--- src/rtl/mem_arb_pkg.sv ---
// Shared types for the fetch/data memory-port arbiter.
package mem_arb_pkg;

    typedef enum logic [1:0] {
        IDLE   = 2'd0,
        BUSY_D = 2'd1,
        BUSY_I = 2'd2
    } state_e;

    typedef enum logic [1:0] {
        GNT_NONE = 2'd0,
        GNT_I    = 2'd1,
        GNT_D    = 2'd2
    } grant_e;

endpackage

--- src/rtl/mem_arb_timer.sv ---
// Saturating up-counter. Clear wins over start (load), and start wins over
// increment. done is high while the count sits at LIMIT.
module mem_arb_timer #(
    parameter int unsigned LIMIT = 4,
    parameter int unsigned W     = $clog2(LIMIT + 1)
) (
    input  logic         clk,
    input  logic         rst_n,
    input  logic         clr,
    input  logic         start,
    input  logic [W-1:0] start_val,
    input  logic         inc,
    output logic         done
);

    localparam logic [W-1:0] LIM_V = W'(LIMIT);

    logic [W-1:0] cnt_q;
    logic [W-1:0] cnt_d;

    // next count: clear, load, or saturating increment
    always_comb begin
        cnt_d = cnt_q;
        if (clr) begin
            cnt_d = '0;
        end else if (start) begin
            cnt_d = start_val;
        end else if (inc && (cnt_q != LIM_V)) begin
            cnt_d = cnt_q + 1'b1;
        end
    end

    // count register
    always_ff @(posedge clk or negedge rst_n) begin
        if (!rst_n) begin
            cnt_q <= '0;
        end else begin
            cnt_q <= cnt_d;
        end
    end

    assign done = (cnt_q == LIM_V);

endmodule

--- src/rtl/mem_port_arbiter.sv ---
// Shares one multi-cycle req/ack memory between instruction fetch and the
// load/store stage. Data has priority; fetch is guaranteed a grant after
// STARVE_LIM consecutive data grants; each access aborts after TIMEOUT cycles.
//
//   state  | meaning
//   IDLE   | no access in flight; arbitrate pending requests
//   BUSY_D | data access on the bus, waiting for mem_ack or timeout
//   BUSY_I | fetch access on the bus, waiting for mem_ack or timeout
module mem_port_arbiter
    import mem_arb_pkg::*;
#(
    parameter int unsigned ADDR_W     = 32,
    parameter int unsigned DATA_W     = 32,
    parameter int unsigned STARVE_LIM = 4,
    parameter int unsigned TIMEOUT    = 255
) (
    input  logic                clk,
    input  logic                rst,
    input  logic                if_req,
    input  logic [ADDR_W-1:0]   if_addr,
    output logic [DATA_W-1:0]   if_rdata,
    output logic                if_valid,
    output logic                if_err,
    input  logic                d_req,
    input  logic                d_we,
    input  logic [ADDR_W-1:0]   d_addr,
    input  logic [DATA_W-1:0]   d_wdata,
    input  logic [DATA_W/8-1:0] d_be,
    output logic [DATA_W-1:0]   d_rdata,
    output logic                d_valid,
    output logic                d_err,
    output logic                mem_req,
    output logic                mem_we,
    output logic [ADDR_W-1:0]   mem_addr,
    output logic [DATA_W-1:0]   mem_wdata,
    output logic [DATA_W/8-1:0] mem_be,
    input  logic                mem_ack,
    input  logic [DATA_W-1:0]   mem_rdata,
    output logic                stall_if,
    output logic                stall_d
);

    localparam int unsigned BE_W  = DATA_W / 8;
    localparam int unsigned TMO_W = $clog2(TIMEOUT + 1);
    localparam int unsigned STV_W = $clog2(STARVE_LIM + 1);

    state_e              state_q,     state_d;
    logic                mem_req_q,   mem_req_d;
    logic                mem_we_q,    mem_we_d;
    logic [ADDR_W-1:0]   mem_addr_q,  mem_addr_d;
    logic [DATA_W-1:0]   mem_wdata_q, mem_wdata_d;
    logic [BE_W-1:0]     mem_be_q,    mem_be_d;
    logic [DATA_W-1:0]   if_rdata_q,  if_rdata_d;
    logic                if_valid_q,  if_valid_d;
    logic                if_err_q,    if_err_d;
    logic [DATA_W-1:0]   d_rdata_q,   d_rdata_d;
    logic                d_valid_q,   d_valid_d;
    logic                d_err_q,     d_err_d;

    grant_e sel;
    grant_e gnt;
    logic   tmo_start, tmo_inc, tmo_done;
    logic   stv_clr, stv_inc, stv_done;

    // The timeout count is the number of cycles mem_req has been high,
    // including the current one, so it is loaded with 1 on grant.
    mem_arb_timer #(.LIMIT(TIMEOUT), .W(TMO_W)) u_tmo (
        .clk       (clk),
        .rst_n     (rst),
        .clr       (1'b0),
        .start     (tmo_start),
        .start_val (TMO_W'(1)),
        .inc       (tmo_inc),
        .done      (tmo_done)
    );

    mem_arb_timer #(.LIMIT(STARVE_LIM), .W(STV_W)) u_starve (
        .clk       (clk),
        .rst_n     (rst),
        .clr       (stv_clr),
        .start     (1'b0),
        .start_val ('0),
        .inc       (stv_inc),
        .done      (stv_done)
    );

    // arbitration, command latch and completion handling
    always_comb begin
        state_d     = state_q;
        mem_req_d   = mem_req_q;
        mem_we_d    = mem_we_q;
        mem_addr_d  = mem_addr_q;
        mem_wdata_d = mem_wdata_q;
        mem_be_d    = mem_be_q;
        if_rdata_d  = if_rdata_q;
        if_valid_d  = 1'b0;
        if_err_d    = 1'b0;
        d_rdata_d   = d_rdata_q;
        d_valid_d   = 1'b0;
        d_err_d     = 1'b0;
        sel         = GNT_NONE;
        gnt         = GNT_NONE;
        tmo_start   = 1'b0;
        tmo_inc     = 1'b0;
        stv_clr     = 1'b0;
        stv_inc     = 1'b0;

        case (state_q)
            IDLE: begin
                if (d_req && !(stv_done && if_req)) begin
                    sel = GNT_D;
                end else if (if_req) begin
                    sel = GNT_I;
                end
                // The winner is held off (nobody granted) while its own valid
                // is high, so the requester can retire the finished access.
                gnt = sel;
                if ((sel == GNT_D && d_valid_q) || (sel == GNT_I && if_valid_q)) begin
                    gnt = GNT_NONE;
                end

                stv_clr   = (gnt == GNT_I) || !if_req;
                stv_inc   = (gnt == GNT_D) && if_req;
                tmo_start = (gnt != GNT_NONE);

                if (gnt == GNT_D) begin
                    state_d     = BUSY_D;
                    mem_req_d   = 1'b1;
                    mem_we_d    = d_we;
                    mem_addr_d  = d_addr;
                    mem_wdata_d = d_wdata;
                    mem_be_d    = d_be;
                end else if (gnt == GNT_I) begin
                    state_d     = BUSY_I;
                    mem_req_d   = 1'b1;
                    mem_we_d    = 1'b0;
                    mem_addr_d  = if_addr;
                    mem_wdata_d = '0;
                    mem_be_d    = '1;
                end
            end

            BUSY_D, BUSY_I: begin
                tmo_inc = 1'b1;
                // ack takes precedence over a coincident timeout
                if (mem_ack || tmo_done) begin
                    state_d   = IDLE;
                    mem_req_d = 1'b0;
                    if (state_q == BUSY_D) begin
                        d_valid_d = 1'b1;
                        d_err_d   = !mem_ack;
                        d_rdata_d = (mem_ack && !mem_we_q) ? mem_rdata : '0;
                    end else begin
                        if_valid_d = 1'b1;
                        if_err_d   = !mem_ack;
                        if_rdata_d = mem_ack ? mem_rdata : '0;
                    end
                end
            end

            default: begin
                state_d   = IDLE;
                mem_req_d = 1'b0;
            end
        endcase
    end

    // state and output registers
    always_ff @(posedge clk or negedge rst) begin
        if (!rst) begin
            state_q     <= IDLE;
            mem_req_q   <= 1'b0;
            mem_we_q    <= 1'b0;
            mem_addr_q  <= '0;
            mem_wdata_q <= '0;
            mem_be_q    <= '0;
            if_rdata_q  <= '0;
            if_valid_q  <= 1'b0;
            if_err_q    <= 1'b0;
            d_rdata_q   <= '0;
            d_valid_q   <= 1'b0;
            d_err_q     <= 1'b0;
        end else begin
            state_q     <= state_d;
            mem_req_q   <= mem_req_d;
            mem_we_q    <= mem_we_d;
            mem_addr_q  <= mem_addr_d;
            mem_wdata_q <= mem_wdata_d;
            mem_be_q    <= mem_be_d;
            if_rdata_q  <= if_rdata_d;
            if_valid_q  <= if_valid_d;
            if_err_q    <= if_err_d;
            d_rdata_q   <= d_rdata_d;
            d_valid_q   <= d_valid_d;
            d_err_q     <= d_err_d;
        end
    end

    assign mem_req   = mem_req_q;
    assign mem_we    = mem_we_q;
    assign mem_addr  = mem_addr_q;
    assign mem_wdata = mem_wdata_q;
    assign mem_be    = mem_be_q;
    assign if_rdata  = if_rdata_q;
    assign if_valid  = if_valid_q;
    assign if_err    = if_err_q;
    assign d_rdata   = d_rdata_q;
    assign d_valid   = d_valid_q;
    assign d_err     = d_err_q;

    assign stall_if = if_req & ~if_valid_q;
    assign stall_d  = d_req & ~d_valid_q;

endmodule

--- config.mk ---
export PLATFORM = ihp-sg13g2
export DESIGN_NAME = mem_port_arbiter
export DESIGN_NICKNAME = d
export VERILOG_FILES = /design/src/rtl/mem_arb_pkg.sv /design/src/rtl/mem_arb_timer.sv /design/src/rtl/mem_port_arbiter.sv
export SDC_FILE = /design/constraint.sdc
export NUM_CORES = 1
export LEC_CHECK = 0
export BUFFER_PORTS_ARGS = -buffer_cell sg13g2_buf_4
export CORE_MARGIN = 20
export CORE_UTILIZATION = 47
export CTS_BUF_LIST = sg13g2_buf_2
export DETAILED_ROUTE_END_ITERATION = 8
export GPL_ROUTABILITY_DRIVEN = 0
export PLACE_DENSITY_LB_ADDON = 0.1
export REMOVE_ABC_BUFFERS = 1
export SLEW_MARGIN = 25
export SYNTH_ARGS = -nofsm -noshare
export SYNTH_HDL_FRONTEND = slang
export SYNTH_SLANG_ARGS = --single-unit
--- constraint.sdc ---
create_clock -name clk -period 1.15 [get_ports clk]
set_input_delay 0.115 -clock clk [delete_from_list [all_inputs] [get_ports clk]]
set_output_delay 0.115 -clock clk [all_outputs]
set_load 0.01 [all_outputs]
Word-level counts from Yosys, hierarchy flattened
Index checks and enable logic that the tools add are counted.
Word-level totals
  flip-flop bits (word level): 151
  input port bits: 138
  output and inout bits: 140
  word-level logic and storage cells: 101
Cells by class
  add/sub/neg operators: 2
  eq/ne operators: 12
  mux-type cells: 43
  bitwise logic cells: 5
  reductions and logical operators: 25
Operators by type and width (number)
  two-way mux 32 bit: 6
  two-way mux 1 bit: 22
  two-way mux 8 bit: 2
  two-way mux 2 bit: 7
  adder 8 x 1 -> 8 bit (second input constant): 1
  equality test 8 bit (second input constant): 1
  logical AND 1 bit: 8
  two-way mux 4 bit: 2
  != test 8 bit (second input constant): 1
  nonzero test 2 bit: 4
  equality test 2 x 1 -> 1 bit (second input constant): 3
  equality test 2 bit (second input constant): 3
  two-way mux 3 bit: 2
  != test 3 bit (second input constant): 2
  AND reduction 3 bit: 2
  zero test 1 bit: 4
  case mux 2 bit (2 select lines): 1
  AND reduction 2 bit: 2
  adder 3 x 1 -> 3 bit (second input constant): 1
  equality test 3 bit (second input constant): 1
  logical OR 1 bit: 3
  inverter 1 bit: 3
  AND 1 bit: 2
  zero test 2 bit: 1
  3 further kinds: 3

Logic depth before layout (Yosys ltp)
Gate-level depths: netlist of the first run.
  depth after elaboration: 17
  gate-level depth with buffers: 9
  mapped depth without buffers: 5

Hierarchy
Synthesis of the first run repeated with hierarchy kept, for this count alone.
Unflattened totals
  cells, all modules: 636
  area total of the unflattened synthesis: 12211.4 µm²
By module, submodules not included
  mem_port_arbiter: instances 1, cells an instance 548, area an instance 10915.9 µm², sequential area each 6858.4 µm²
  mem_arb_timer (u_tmo): instances 1, cells an instance 68, area an instance 992.5 µm², sequential area each 391.9 µm²
  mem_arb_timer (u_starve): instances 1, cells an instance 20, area an instance 303.0 µm², sequential area each 147.0 µm²

Least setup slack after synthesis of the first run
Ideal clock, no wire load.
  path type: register -> register
  start point: register u_tmo.cnt_q[5]
  end point: register d_rdata_q[10] (netlist: d_rdata[10])
  library setup time: 0.118 ns
  arrival: 1.009 ns
  data required time: 1.032 ns
  slack: 0.023 ns
  cell stages (with the launch flop): 9
  buffers on the path: 4
  clock period less this slack: 1.127 ns
  path through: dfrbpq_1 > and4_1 > buf_2 > a21oi_2 > buf_4 > or2_1 > buf_8 > buf_16 > mux2_1
On the way
  word-level cells in the longest chain between the ends: 3
RTL lines
  start: declaration: RTL line mem_arb_timer.sv:18  | logic [W-1:0] cnt_q;
  start signal: assignment: RTL line mem_arb_timer.sv:38  | cnt_q <= cnt_d;
  equality test 8 bit: RTL line mem_arb_timer.sv:42  | assign done = (cnt_q == LIM_V);
  logical OR 1 bit: RTL line mem_port_arbiter.sv:146  | if (mem_ack || tmo_done) begin
  AND reduction 3 bit (no source line)
  end signal: assignment: RTL line mem_port_arbiter.sv:193  | d_rdata_q <= d_rdata_d;
  end: declaration: RTL line mem_port_arbiter.sv:56  | logic [DATA_W-1:0] d_rdata_q, d_rdata_d;
Every way passes these cells.
A chain may end at the register's enable or synchronous reset.

Worst setup path in the final report of the first run
  start point: register d_valid_q (netlist: d_valid)
  end point: register mem_addr_q[15] (netlist: mem_addr[15])
On the way
  word-level cells in the longest chain between the ends: 7
  elaborated cells on any way between the ends: 9
  those cells by class: 2 x eq/ne; 3 x mux; 4 x reduce/logical
RTL lines
  start: declaration: RTL line mem_port_arbiter.sv:57  | logic d_valid_q, d_valid_d;
  start signal: assignment: RTL line mem_port_arbiter.sv:194  | d_valid_q <= d_valid_d;
  logical AND 1 bit (*): RTL line mem_port_arbiter.sv:118  | if ((sel == GNT_D && d_valid_q) || (sel == GNT_I && if_valid_q)) begin
  logical OR 1 bit (*): RTL line mem_port_arbiter.sv:118
  two-way mux 2 bit (*): RTL line mem_port_arbiter.sv:118
  two-way mux 2 bit (*): RTL line mem_port_arbiter.sv:108  | case (state_q)
  equality test 2 x 1 -> 1 bit / equality test 2 bit (equally long branches): RTL line mem_port_arbiter.sv:133, mem_port_arbiter.sv:126
  nonzero test 2 bit (no source line)
  AND reduction 2 bit (no source line)
  end signal: assignment: RTL line mem_port_arbiter.sv:187  | mem_addr_q <= mem_addr_d;
  end: declaration: RTL line mem_port_arbiter.sv:50  | logic [ADDR_W-1:0] mem_addr_q, mem_addr_d;
Every way passes the cells marked *; elsewhere a longest branch is shown, timed or not. The select of a mux whose other input is x is not followed.

==> results.py, run 1 <==
metrics = {
    "worst_setup_path": {
        "timing.critical_path.max_delay_family": "buffers and inverters",
        "crit_path_start_kind": "register",
        "cp_cell_sequence": "nand2b_2, a21oi_2, buf_2, buf_2, buf_8, buf_16, mux2_1, mux2_1",
        "critical_path_buf_inv_count": 4,
        "crit_path_max_incr_delay_ns": 0.18,
        "cp_data_arrival_time_ns": 1.47,
        "worst_r2r_startpoint": "d_valid",
        "slowest_cell_on_the_critical_path": "dfrbpq_1",
        "critPathMaxFanout": 8,
        "cp-end-kind": "register",
        "worst-endpoint-required_ns": 1.48,
        "rrSetupSlack_ns": 0.009,
        "critical_path_class": "register to register",
        "worst_case_reg_to_reg_path_depth": 8,
        "timing.rr.end": "mem_addr[15]",
    },
    "drt": {
        "drt-vias-per-instance": 5.704,
        "detail_route.wirelength_mm": 38.27,
        "detail_route.drc_violations": 0,
        "drt.antenna.violating_nets": 0,
        "drt_first_pass_iters": 4,
        "detailroute.via_count": 6588,
        "dr.first_iter.drc_count": 344,
        "routed_length_per_instance_um": 33.13,
    },
    "outcome": {
        "outcome": "finished, violations left",
        "failed_checks": "fanout limit",
    },
    "clock_network": {
        "tritoncts_num_sinks": 151,
        "clock_pin_slew_on_the_worst_setup_and_hold_paths_ns": 0.06,
        "cts_root_buffer": "buf_2",
        "tritoncts": "built",
        "clk-insertion-delay-late_ns": 0.45,
        "h-tree-depth": 5,
        "clockBufferDepth": 3,
        "numCtsBuffers": 49,
    },
    "yosys": {
        "syn_inst": 592,
        "synth.lib_cells_used.distinct": 31,
        "yosysWarningCount": 1,
        "ys_dominant_reg_cell": "dfrbpq_1",
        "synth_area_um2": 12650,
        "syn_area_per_cell_um2": 21.37,
        "synth-seq-area-share": 0.5846,
        "ys_seq_elements": 151,
    },
    "placement": {
        "placement.setup.worst_slack_ns": -0.05584,
        "placement.io_buffers": 277,
        "placement.cell_area_um2": 17270,
        "hpwl_after_detailed_placement_mm": 26.38,
    },
    "sta": {
        "worst_pin_slew_ns": 0.2547,
        "finalClockSkew_ns": 0.02091,
        "period_minus_slack_ns": 1.141,
        "rsz0062_at_grt": "yes",
        "drv_fanout": 1,
        "setup_viol_count_final": 0,
        "timing_hold_violations_final": 0,
        "holdWs_ns": 0.07278,
        "final-max-slew-violation-count": 0,
        "fmaxAchievable_ghz": 0.8761,
        "post-route-period-util": 0.9926,
        "final.setup.worst_slack_ns": 0.008564,
        "maxSlewHeadroom": 0.8984,
    },
    "floorplan": {
        "tapcell.inserted": 0,
        "io_pins": 278,
        "floorplan.die.height_um": 204.1,
        "die-area_um2": 41650,
        "row_count": 42,
        "floorplan.initialDensity": 0.4869,
        "dieWidth_um": 204.1,
        "core-area_um2": 25990,
    },
    "power_and_ir_drop": {
        "leakage_nw": 583.3,
        "combPwrFrac": 0.379,
        "power_density_nw_per_um2": 1060,
        "share_seq_of_total_power": 0.520,
        "sw_frac_of_total": 0.2631,
        "internal_power_mw": 15.88,
        "vdd_ir_drop_max_mv": 11.40,
        "p_switching_mw": 5.671,
        "clockPowerShare": 0.101,
    },
    "final_layout": {
        "finish.net_count": 1286,
        "drive_gt1_frac": 0.3411,
        "finish.instance_area_um2": 20340,
        "utilization": 0.7828,
        "final.fill_count": 933,
        "antenna_cells_inserted": 0,
        "synthToLayoutAreaGrowth_pct": 60.75,
    },
    "grt": {
        "total_gr_overflow": 0,
        "grt_pass1_vias": 7074,
        "grt_start_max_net_pins": 17,
        "grt_antenna_before_repair": 0,
        "grt_pass1_wl_mm": 55.32,
        "gr_usage_total": 0.1182,
    },
    "run": {
        "drv_cap": 0,
    },
    "worst_hold_path": {
        "min_path_type": "primary input to register",
        "hold-path-endpoint": "u_tmo.cnt_q[2]",
        "holdCritStartpoint": "d_req",
        "hold-path-cell-count": 5,
    },
}
[sequential cells by signal (all words and copies together), names as in the netlist]
name	count
state_q	2
if_valid	1
u_tmo.cnt_q	8
d_valid	1
mem_we	1
mem_addr	32
if_rdata	32
if_err	1
mem_be	4
mem_wdata	32
d_err	1
mem_req	1
d_rdata	32
u_starve.cnt_q	3
[synth_stat cells (4+ instances only)]
master	count	area [um2]
buf_4	5	72.58
nor2_1	38	275.8
buf_8	8	188.7
inv_1	17	92.53
nand2b_1	7	63.50
a22oi_1	8	86.79
and2_1	9	81.65
nand4_1	5	54.43
and3_1	33	419.1
nand2_1	35	254.0
buf_1	23	166.9
a21oi_1	4	36.29
mux2_1	97	1760
dfrbpq_1	151	7397
o21ai_1	69	626.0
nand3_1	5	45.36
buf_2	13	117.9
a21o_1	36	457.2
[through the flow]
stage | power (mW) | cells | TNS, ns
6_report | 21.56 | 1155 | 0
5_1_grt | 22.46 | 1155 | -0.6086
4_1_cts | 21.02 | 1145 | 0
3_5_place_dp | 18.61 | 950 | -0.6282
3_3_place_gp | 18.40 | 950 | -0.2789
2_1_floorplan | 13.37 | 540 | -207.96
[worst max path at each step]
stage	slack, ns	to	start	depth (start not counted)
floorplan	-2.27	mem_addr[0]	u_starve.cnt_q[2]	4
global placement	-0.03	mem_addr[15]	u_starve.cnt_q[2]	6
detailed placement	-0.06	mem_addr[29]	if_req	7
CTS	0.0005	mem_addr[29]	u_starve.cnt_q[2]	7
global route	-0.04	mem_addr[11]	d_valid	8
finish	0.009	mem_addr[15]	d_valid	8
[worst register-to-register path: stages, from the launching register on]
cell	delay (ns)
dfrbpq_1	0.18
nand2b_2	0.13
a21oi_2	0.08
buf_2	0.10
buf_2	0.08
buf_8	0.09
buf_16	0.08
mux2_1	0.16
mux2_1	0.12
[cells in the final DEF (no fill, tap or decap), types with 25 or more instances in the layout]
master	count
buf_4	285
dfrbpq_1	149
dlygate4sd3_1	137
mux2_1	97
buf_1	86
buf_2	72
o21ai_1	69
nor2_1	38
a21o_1	36
nand2_1	35
and3_1	33
inv_1	25
buf_8	25
[cell families after synthesis]
| logic type | Yosys count | synth area share |
|---|---|---|
| simple gates | 148 | 0.1083 |
| mux | 97 | 0.1391 |
| buf+inv | 69 | 0.06123 |
| flops | 151 | 0.5846 |
| xor+xnor | 5 | 0.005736 |
| compound gates | 122 | 0.1011 |
[routing by layer]
layer / global-route usage / routed length (um)
Metal2: 0.2906 / 20050
Metal3: 0.1916 / 17510
Metal4: 0.001376 / 699
Metal5: 0 / 9
[final cells by class]
class	count	area [um2]	share of cell area
inverter	17	105.2	0.005173
clock inverter	9	48.99	0.002408
clock buffer	49	444.5	0.02185
multi-input combinational	372	4500	0.2212
sequential	151	7401	0.3638
timing repair buffer	557	7842	0.3855
[timing repair]
item / in CTS / in global routing
hold endpoints to repair: 134 / 5
gates resized for setup: 11 / 39
pin swaps: 1 / 8
setup buffers: 2 / 8
hold buffers: 135 / 2
setup endpoints to repair: 36 / 105
[power by group through the flow]
stage / Clock, mW / Sequential [mW] / Combinational (mW)
6_report: 2.18 / 11.2 / 8.16
5_1_grt: 2.41 / 11.4 / 8.68
4_1_cts: 2.15 / 11.2 / 7.70
3_5_place_dp: 0 / 11.3 / 7.35
3_3_place_gp: 0 / 11.2 / 7.16
2_1_floorplan: 0 / 11.0 / 2.33
(Power assumes the default switching activity.)
==> run 2, diff against run 1 <==
--- a/config.mk
+++ b/config.mk
@@ -5,11 +5,11 @@
 export SDC_FILE = /design/constraint.sdc
 export NUM_CORES = 1
 export LEC_CHECK = 0
-export BUFFER_PORTS_ARGS = -buffer_cell sg13g2_buf_4
 export CORE_MARGIN = 20
-export CORE_UTILIZATION = 47
+export CORE_UTILIZATION = 55
 export CTS_BUF_LIST = sg13g2_buf_2
 export DETAILED_ROUTE_END_ITERATION = 8
+export DONT_BUFFER_PORTS = 1
 export GPL_ROUTABILITY_DRIVEN = 0
 export PLACE_DENSITY_LB_ADDON = 0.1
 export REMOVE_ABC_BUFFERS = 1
==> results.py, run 2 (synthesis gave the netlist of run 1 again) <==
metrics = {
    "outcome": {
        "outcome": "finished, violations left",
        "failed_checks": "hold timing, fanout limit, setup timing",
    },
    "sta": {
        "final.setup.worst_slack_ns": -0.07713,
        "post-route-period-util": 1.067,
        "holdWs_ns": -0.2121,
        "fmaxAchievable_ghz": 0.8149,
        "final-max-slew-violation-count": 0,
        "setup_viol_count_final": 38,
        "drv_fanout": 1,
        "timing_hold_violations_final": 151,
        "period_minus_slack_ns": 1.227,
        "maxSlewHeadroom": 0.8819,
        "setup_total_negative_slack_ns": -1.335,
        "finalClockSkew_ns": 0.04861,
        "worst_pin_slew_ns": 0.2962,
        "rsz0062_at_grt": "yes",
    },
    "clock_network": {
        "clock_pin_slew_on_the_worst_setup_and_hold_paths_ns": 0.06,
        "h-tree-depth": 5,
        "clk-insertion-delay-late_ns": 0.47,
        "tritoncts": "built",
        "tritoncts_num_sinks": 151,
        "numCtsBuffers": 49,
        "cts_root_buffer": "buf_2",
        "clockBufferDepth": 3,
    },
    "final_layout": {
        "antenna_cells_inserted": 0,
        "finish.net_count": 1002,
        "drive_gt1_frac": 0.1274,
        "layout.cells.most_common_list": "dlygate4sd3_1, dfrbpq_1, mux2_1, o21ai_1, buf_2",
        "stdcell_count": 871,
        "most_frequent_standard_cell_in_the_layout_excluding_fill_and_tap_cells": "dlygate4sd3_1",
        "synthToLayoutAreaGrowth_pct": 32.81,
        "utilization": 0.7539,
        "finish.instance_area_um2": 16810,
    },
    "drt": {
        "drt-vias-per-instance": 6.720,
        "metal4_wire_length_mm": 1.235,
        "detailroute.via_count": 5853,
        "drt.antenna.violating_nets": 0,
        "detail_route.wirelength.metal2_mm": 18.42,
        "dr.first_iter.drc_count": 445,
        "metal3WireLength_mm": 15.44,
        "detail_route.drc_violations": 0,
        "drt_first_pass_iters": 4,
        "detail_route.wirelength_mm": 35.10,
        "routed_length_per_instance_um": 40.30,
    },
    "run": {
        "drv_cap": 0,
    },
    "power_and_ir_drop": {
        "internal_power_mw": 14.03,
        "share_seq_of_total_power": 0.627,
        "sw_frac_of_total": 0.2680,
        "vdd_ir_drop_max_mv": 13.45,
        "leakage_nw": 525.5,
        "power_density_nw_per_um2": 1140,
        "p_switching_mw": 5.135,
        "totalPowerFinal_mw": 19.16,
        "clockPowerShare": 0.116,
        "combPwrFrac": 0.257,
    },
    "grt": {
        "grt_pass1_wl_mm": 46.63,
        "total_gr_overflow": 0,
        "grt_pass1_vias": 5665,
        "grt_start_max_net_pins": 152,
        "gr_usage_total": 0.1150,
        "grt_antenna_before_repair": 0,
    },
    "worst_setup_path": {
        "worst_r2r_startpoint": "u_starve.cnt_q[2]",
        "timing.critical_path.max_delay_family": "buffers and inverters",
        "worst-endpoint-required_ns": 1.47,
        "crit_start": "u_starve.cnt_q[2]",
        "worst_case_reg_to_reg_path_depth": 7,
        "cp-end-kind": "register",
        "cp_cell_sequence": "nor2b_2, a21oi_2, a22oi_1, buf_8, buf_8, buf_16, mux2_1",
        "rrSetupSlack_ns": -0.08,
        "critical_path_buf_inv_count": 3,
        "slowest_cell_on_the_critical_path": "a22oi_1",
        "cp_data_arrival_time_ns": 1.55,
        "critical_path_class": "register to register",
        "critPathMaxFanout": 7,
        "crit_path_max_incr_delay_ns": 0.21,
        "crit_path_start_kind": "register",
        "most_used_cell_cp": "buf_8",
        "timing.rr.end": "mem_addr[24]",
    },
    "worst_hold_path": {
        "min_path_type": "primary input to asynchronous set/reset pin",
    },
    "placement": {
        "placement.cell_area_um2": 13050,
        "placement.setup.worst_slack_ns": -0.1990,
        "placement.io_buffers": 0,
        "hpwl_after_detailed_placement_mm": 21.78,
        "numPlacedInstances": 629,
    },
    "floorplan": {
        "core-area_um2": 22290,
        "floorplan.initialDensity": 0.5677,
        "row_count": 39,
        "die-area_um2": 36740,
        "dieWidth_um": 191.7,
        "floorplan.die.height_um": 191.7,
        "tapcell.inserted": 0,
        "io_pins": 278,
    },
}
==> run 2: worst reg2reg max path: stages, from the launching register on <==
cell and delay [ns]:
dfrbpq_1 0.19, nor2b_2 0.13, a21oi_2 0.10, a22oi_1 0.21, buf_8 0.15, buf_8 0.09
buf_16 0.08, mux2_1 0.18
==> run 2: power by group through the flow <==
| stage | logic (mW) | registers, mW | clock network, mW |
|---|---|---|---|
| after floorplan | 2.33 | 11.0 | 0 |
| after global placement | 3.77 | 12.1 | 0 |
| after detailed placement | 3.95 | 12.1 | 0 |
| after CTS | 4.34 | 12.0 | 2.15 |
| after global routing | 5.28 | 12.2 | 2.45 |
| final | 4.93 | 12.0 | 2.22 |
==> run 2: layout make-up <==
class	instances	area (um2)
Clock buffer	49	444.5
Clock inverter	9	48.99
Fill cell	771	5485
Inverter	17	94.35
Multi-Input combinational cell	372	4487
Sequential cell	151	7399
Timing Repair Buffer	273	4331
==> run 2: timing repair <==
item                                   4_1_cts  5_1_grt
setup buffers                                7       12
setup endpoints to repair                   73      121
pin swaps                                    4       13
hold buffers                               140       27
resized for setup                           14       44
endpoints found under the hold margin      293      179
==> run 2: layer usage <==
layer / up-vias / track usage / part of all wire
Metal5: - / 0 / 0
Metal4: 0 / 0.001716 / 0.035
Metal3: 203 / 0.1781 / 0.44
Metal2: 2917 / 0.2935 / 0.52
Metal1: 2733 / - / -
==> run 2: worst max-delay path by stage <==
| stage | to | slack (ns) | cells past startpoint |
|---|---|---|---|
| 6_report | mem_addr[24] | -0.08 | 7 |
| 2_1_floorplan | mem_addr[0] | -2.27 | 4 |
| 5_1_grt | mem_addr[24] | -0.15 | 8 |
| 4_1_cts | mem_addr[5] | -0.03 | 7 |
| 3_5_place_dp | d_rdata[26] | -0.20 | 6 |
| 3_3_place_gp | mem_addr[29] | -0.07 | 6 |
==> run 3, diff against run 2 <==
==> constraint.sdc (replaced) <==
create_clock -name clk -period 1.15 [get_ports clk]
set_input_delay 0.1725 -clock clk [delete_from_list [all_inputs] [get_ports clk]]
set_output_delay 0.1725 -clock clk [all_outputs]
set_load 0.01 [all_outputs]
==> results.py, run 3 (synthesis gave the netlist of run 1 again) <==
metrics = {
    "grt": {
        "gr_usage_total": 0.1150,
        "grt_antenna_before_repair": 0,
        "grt_start_max_net_pins": 152,
        "grt_pass1_wl_mm": 46.53,
        "grt_pass1_vias": 5681,
        "gr-usage-metal2": 0.2895,
        "groute.layer.metal3.usage": 0.1800,
        "grt_use_metal4": 0.003309,
        "total_gr_overflow": 0,
        "busiest_layer": "Metal2",
    },
    "worst_setup_path": {
        "slowest_cell_on_the_critical_path": "dfrbpq_1",
        "worst-endpoint-required_ns": 1.48,
        "cp-end-kind": "register",
        "crit_path_start_kind": "register",
        "most_used_cell_cp": "buf_16",
        "critPathMaxFanout": 8,
        "cp_cell_sequence": "nand2b_2, a21oi_2, buf_8, buf_16, buf_16, buf_16, mux2_1, mux2_1",
        "critical_path_class": "register to register",
        "crit_path_max_incr_delay_ns": 0.19,
        "cp_data_arrival_time_ns": 1.48,
    },
    "power_and_ir_drop": {
        "leakage_nw": 537.1,
        "vdd_ir_drop_max_mv": 11.49,
        "power_density_nw_per_um2": 1171,
    },
    "sta": {
        "setup_viol_count_final": 0,
        "fmaxAchievable_ghz": 0.8725,
        "worst_pin_slew_ns": 0.2432,
        "period_minus_slack_ns": 1.146,
        "drv_fanout": 1,
        "post-route-period-util": 0.9967,
        "maxSlewHeadroom": 0.9030,
        "final-max-slew-violation-count": 0,
        "timing_hold_violations_final": 151,
        "rsz0062_at_grt": "yes",
        "finalClockSkew_ns": 0.02843,
        "holdWs_ns": -0.1662,
    },
    "drt": {
        "metal4_wire_length_um": 907,
        "detail_route.drc_violations": 0,
        "detail_route.wirelength_mm": 33.03,
        "drt.antenna.violating_nets": 0,
        "drt_first_pass_iters": 4,
        "routed_length_per_instance_um": 39.13,
        "detailroute.via_count": 5579,
        "dr.first_iter.drc_count": 319,
        "drt-vias-per-instance": 6.610,
        "detail_route.wirelength.metal2_mm": 17.02,
        "metal3WireLength_mm": 15.09,
    },
    "final_layout": {
        "antenna_cells_inserted": 0,
        "most_frequent_standard_cell_in_the_layout_excluding_fill_and_tap_cells": "dfrbpq_1",
        "finish.net_count": 975,
        "layout.area.seq_um2": 7403,
        "final.fill_count": 842,
        "utilization": 0.7289,
        "stdcell_count": 844,
        "synthToLayoutAreaGrowth_pct": 28.41,
        "multi_input_area_um2": 4498,
        "drive_gt1_frac": 0.1327,
        "layout.cells.most_common_list": "dfrbpq_1, dlygate4sd3_1, mux2_1, buf_2, o21ai_1",
    },
    "clock_network": {
        "clockBufferDepth": 3,
        "tritoncts": "built",
        "clk-insertion-delay-late_ns": 0.46,
        "clock_pin_slew_on_the_worst_setup_and_hold_paths_ns": 0.06,
        "tritoncts_num_sinks": 151,
        "cts_root_buffer": "buf_2",
        "numCtsBuffers": 49,
        "h-tree-depth": 5,
    },
    "placement": {
        "numPlacedInstances": 624,
        "placement.io_buffers": 0,
        "hpwl_after_detailed_placement_mm": 21.64,
    },
    "floorplan": {
        "io_pins": 278,
        "row_count": 39,
        "core-area_um2": 22290,
        "dieWidth_um": 191.7,
        "die-area_um2": 36740,
        "floorplan.die.height_um": 191.7,
        "floorplan.initialDensity": 0.5677,
        "tapcell.inserted": 0,
    },
    "worst_hold_path": {
        "min_path_type": "primary input to asynchronous set/reset pin",
    },
    "outcome": {
        "failed_checks": "hold timing, fanout limit",
        "outcome": "finished, violations left",
    },
    "run": {
        "drv_cap": 0,
    },
}
[run 3: cell types whose count changed in the layout (fill, tap and decap cells not counted), moves of 2 or more]
cell           delta
dlygate4sd3_1    -29
buf_8            -11
buf_2             +6
buf_1             +4
buf_4             +2
dfrbpq_1          -2
dfrbpq_2          +2
[run 3: layout make-up]
cell class                      instances  share of cell area
Sequential cell                       151              0.4556
Inverter                               17            0.006030
Timing Repair Buffer                  246              0.2312
Clock buffer                           49             0.02736
Clock inverter                          9            0.003015
Multi-Input combinational cell        372              0.2768
[run 3: repair_timing]
item                                    CTS  global route
endpoints found under the setup margin   68           128
setup buffers                             4            13
cloned                                    0             0
gates resized for setup                  17            29
hold buffers                            135             3
pin swaps                                 2             8
endpoints found under the hold margin   262           109
[run 3: final timing paths]
check,startpoint,endpoint,slack [ns],cells after the start
max,d_valid,mem_addr[9],0.004,8
min,rst,if_rdata[28],-0.17,0
max reg2reg,d_valid,mem_addr[9],0.004,8
min reg2reg,u_tmo.cnt_q[7],u_tmo.cnt_q[7],0.33,2
max in group asynchronous,rst,mem_addr[11],1.18,0
min in group clk,d_req,u_starve.cnt_q[1],0.08,5
[run 3: critical path: cells and delay by family (launching register included)]
| kind | cells | cell delay [ns] |
|---|---|---|
| flip-flops | 1 | 0.19 |
| AO/OA/AOI/OAI | 1 | 0.11 |
| multiplexers | 2 | 0.27 |
| buffers and inverters | 4 | 0.35 |
| AND/OR/NAND/NOR | 1 | 0.12 |
[run 3: metrics by stage]
step | power [mW] | setup slack [ns] | hold WS (ns) | setup TNS, ns | instance area [um2]
6_report | 19.03 | 0.003821 | -0.1662 | 0 | 16250
5_1_grt | 19.83 | -0.07790 | -0.2071 | -2.319 | 16250
4_1_cts | 18.65 | -0.02219 | -0.1303 | -0.3144 | 15910
3_5_place_dp | 16.06 | -0.1018 | 0.2475 | -1.939 | 13020
3_3_place_gp | 15.89 | -0.04371 | 0.2488 | -0.04371 | 13000
2_1_floorplan | 13.37 | -2.265 | 0.2284 | -207.96 | 11970
[run 3: where the power goes]
part	total (mW)	switching (mW)	internal, mW
sequential	12.0	1.77	10.2
combinational	4.84	1.94	2.90
clock	2.18	1.32	0.863
[run 3: routing by layer]
layer / up-vias / share of wire
Metal1: 2670 / -
Metal2: 2731 / 0.52
Metal3: 174 / 0.46
Metal4: 4 / 0.027
Metal5: - / 0.00021
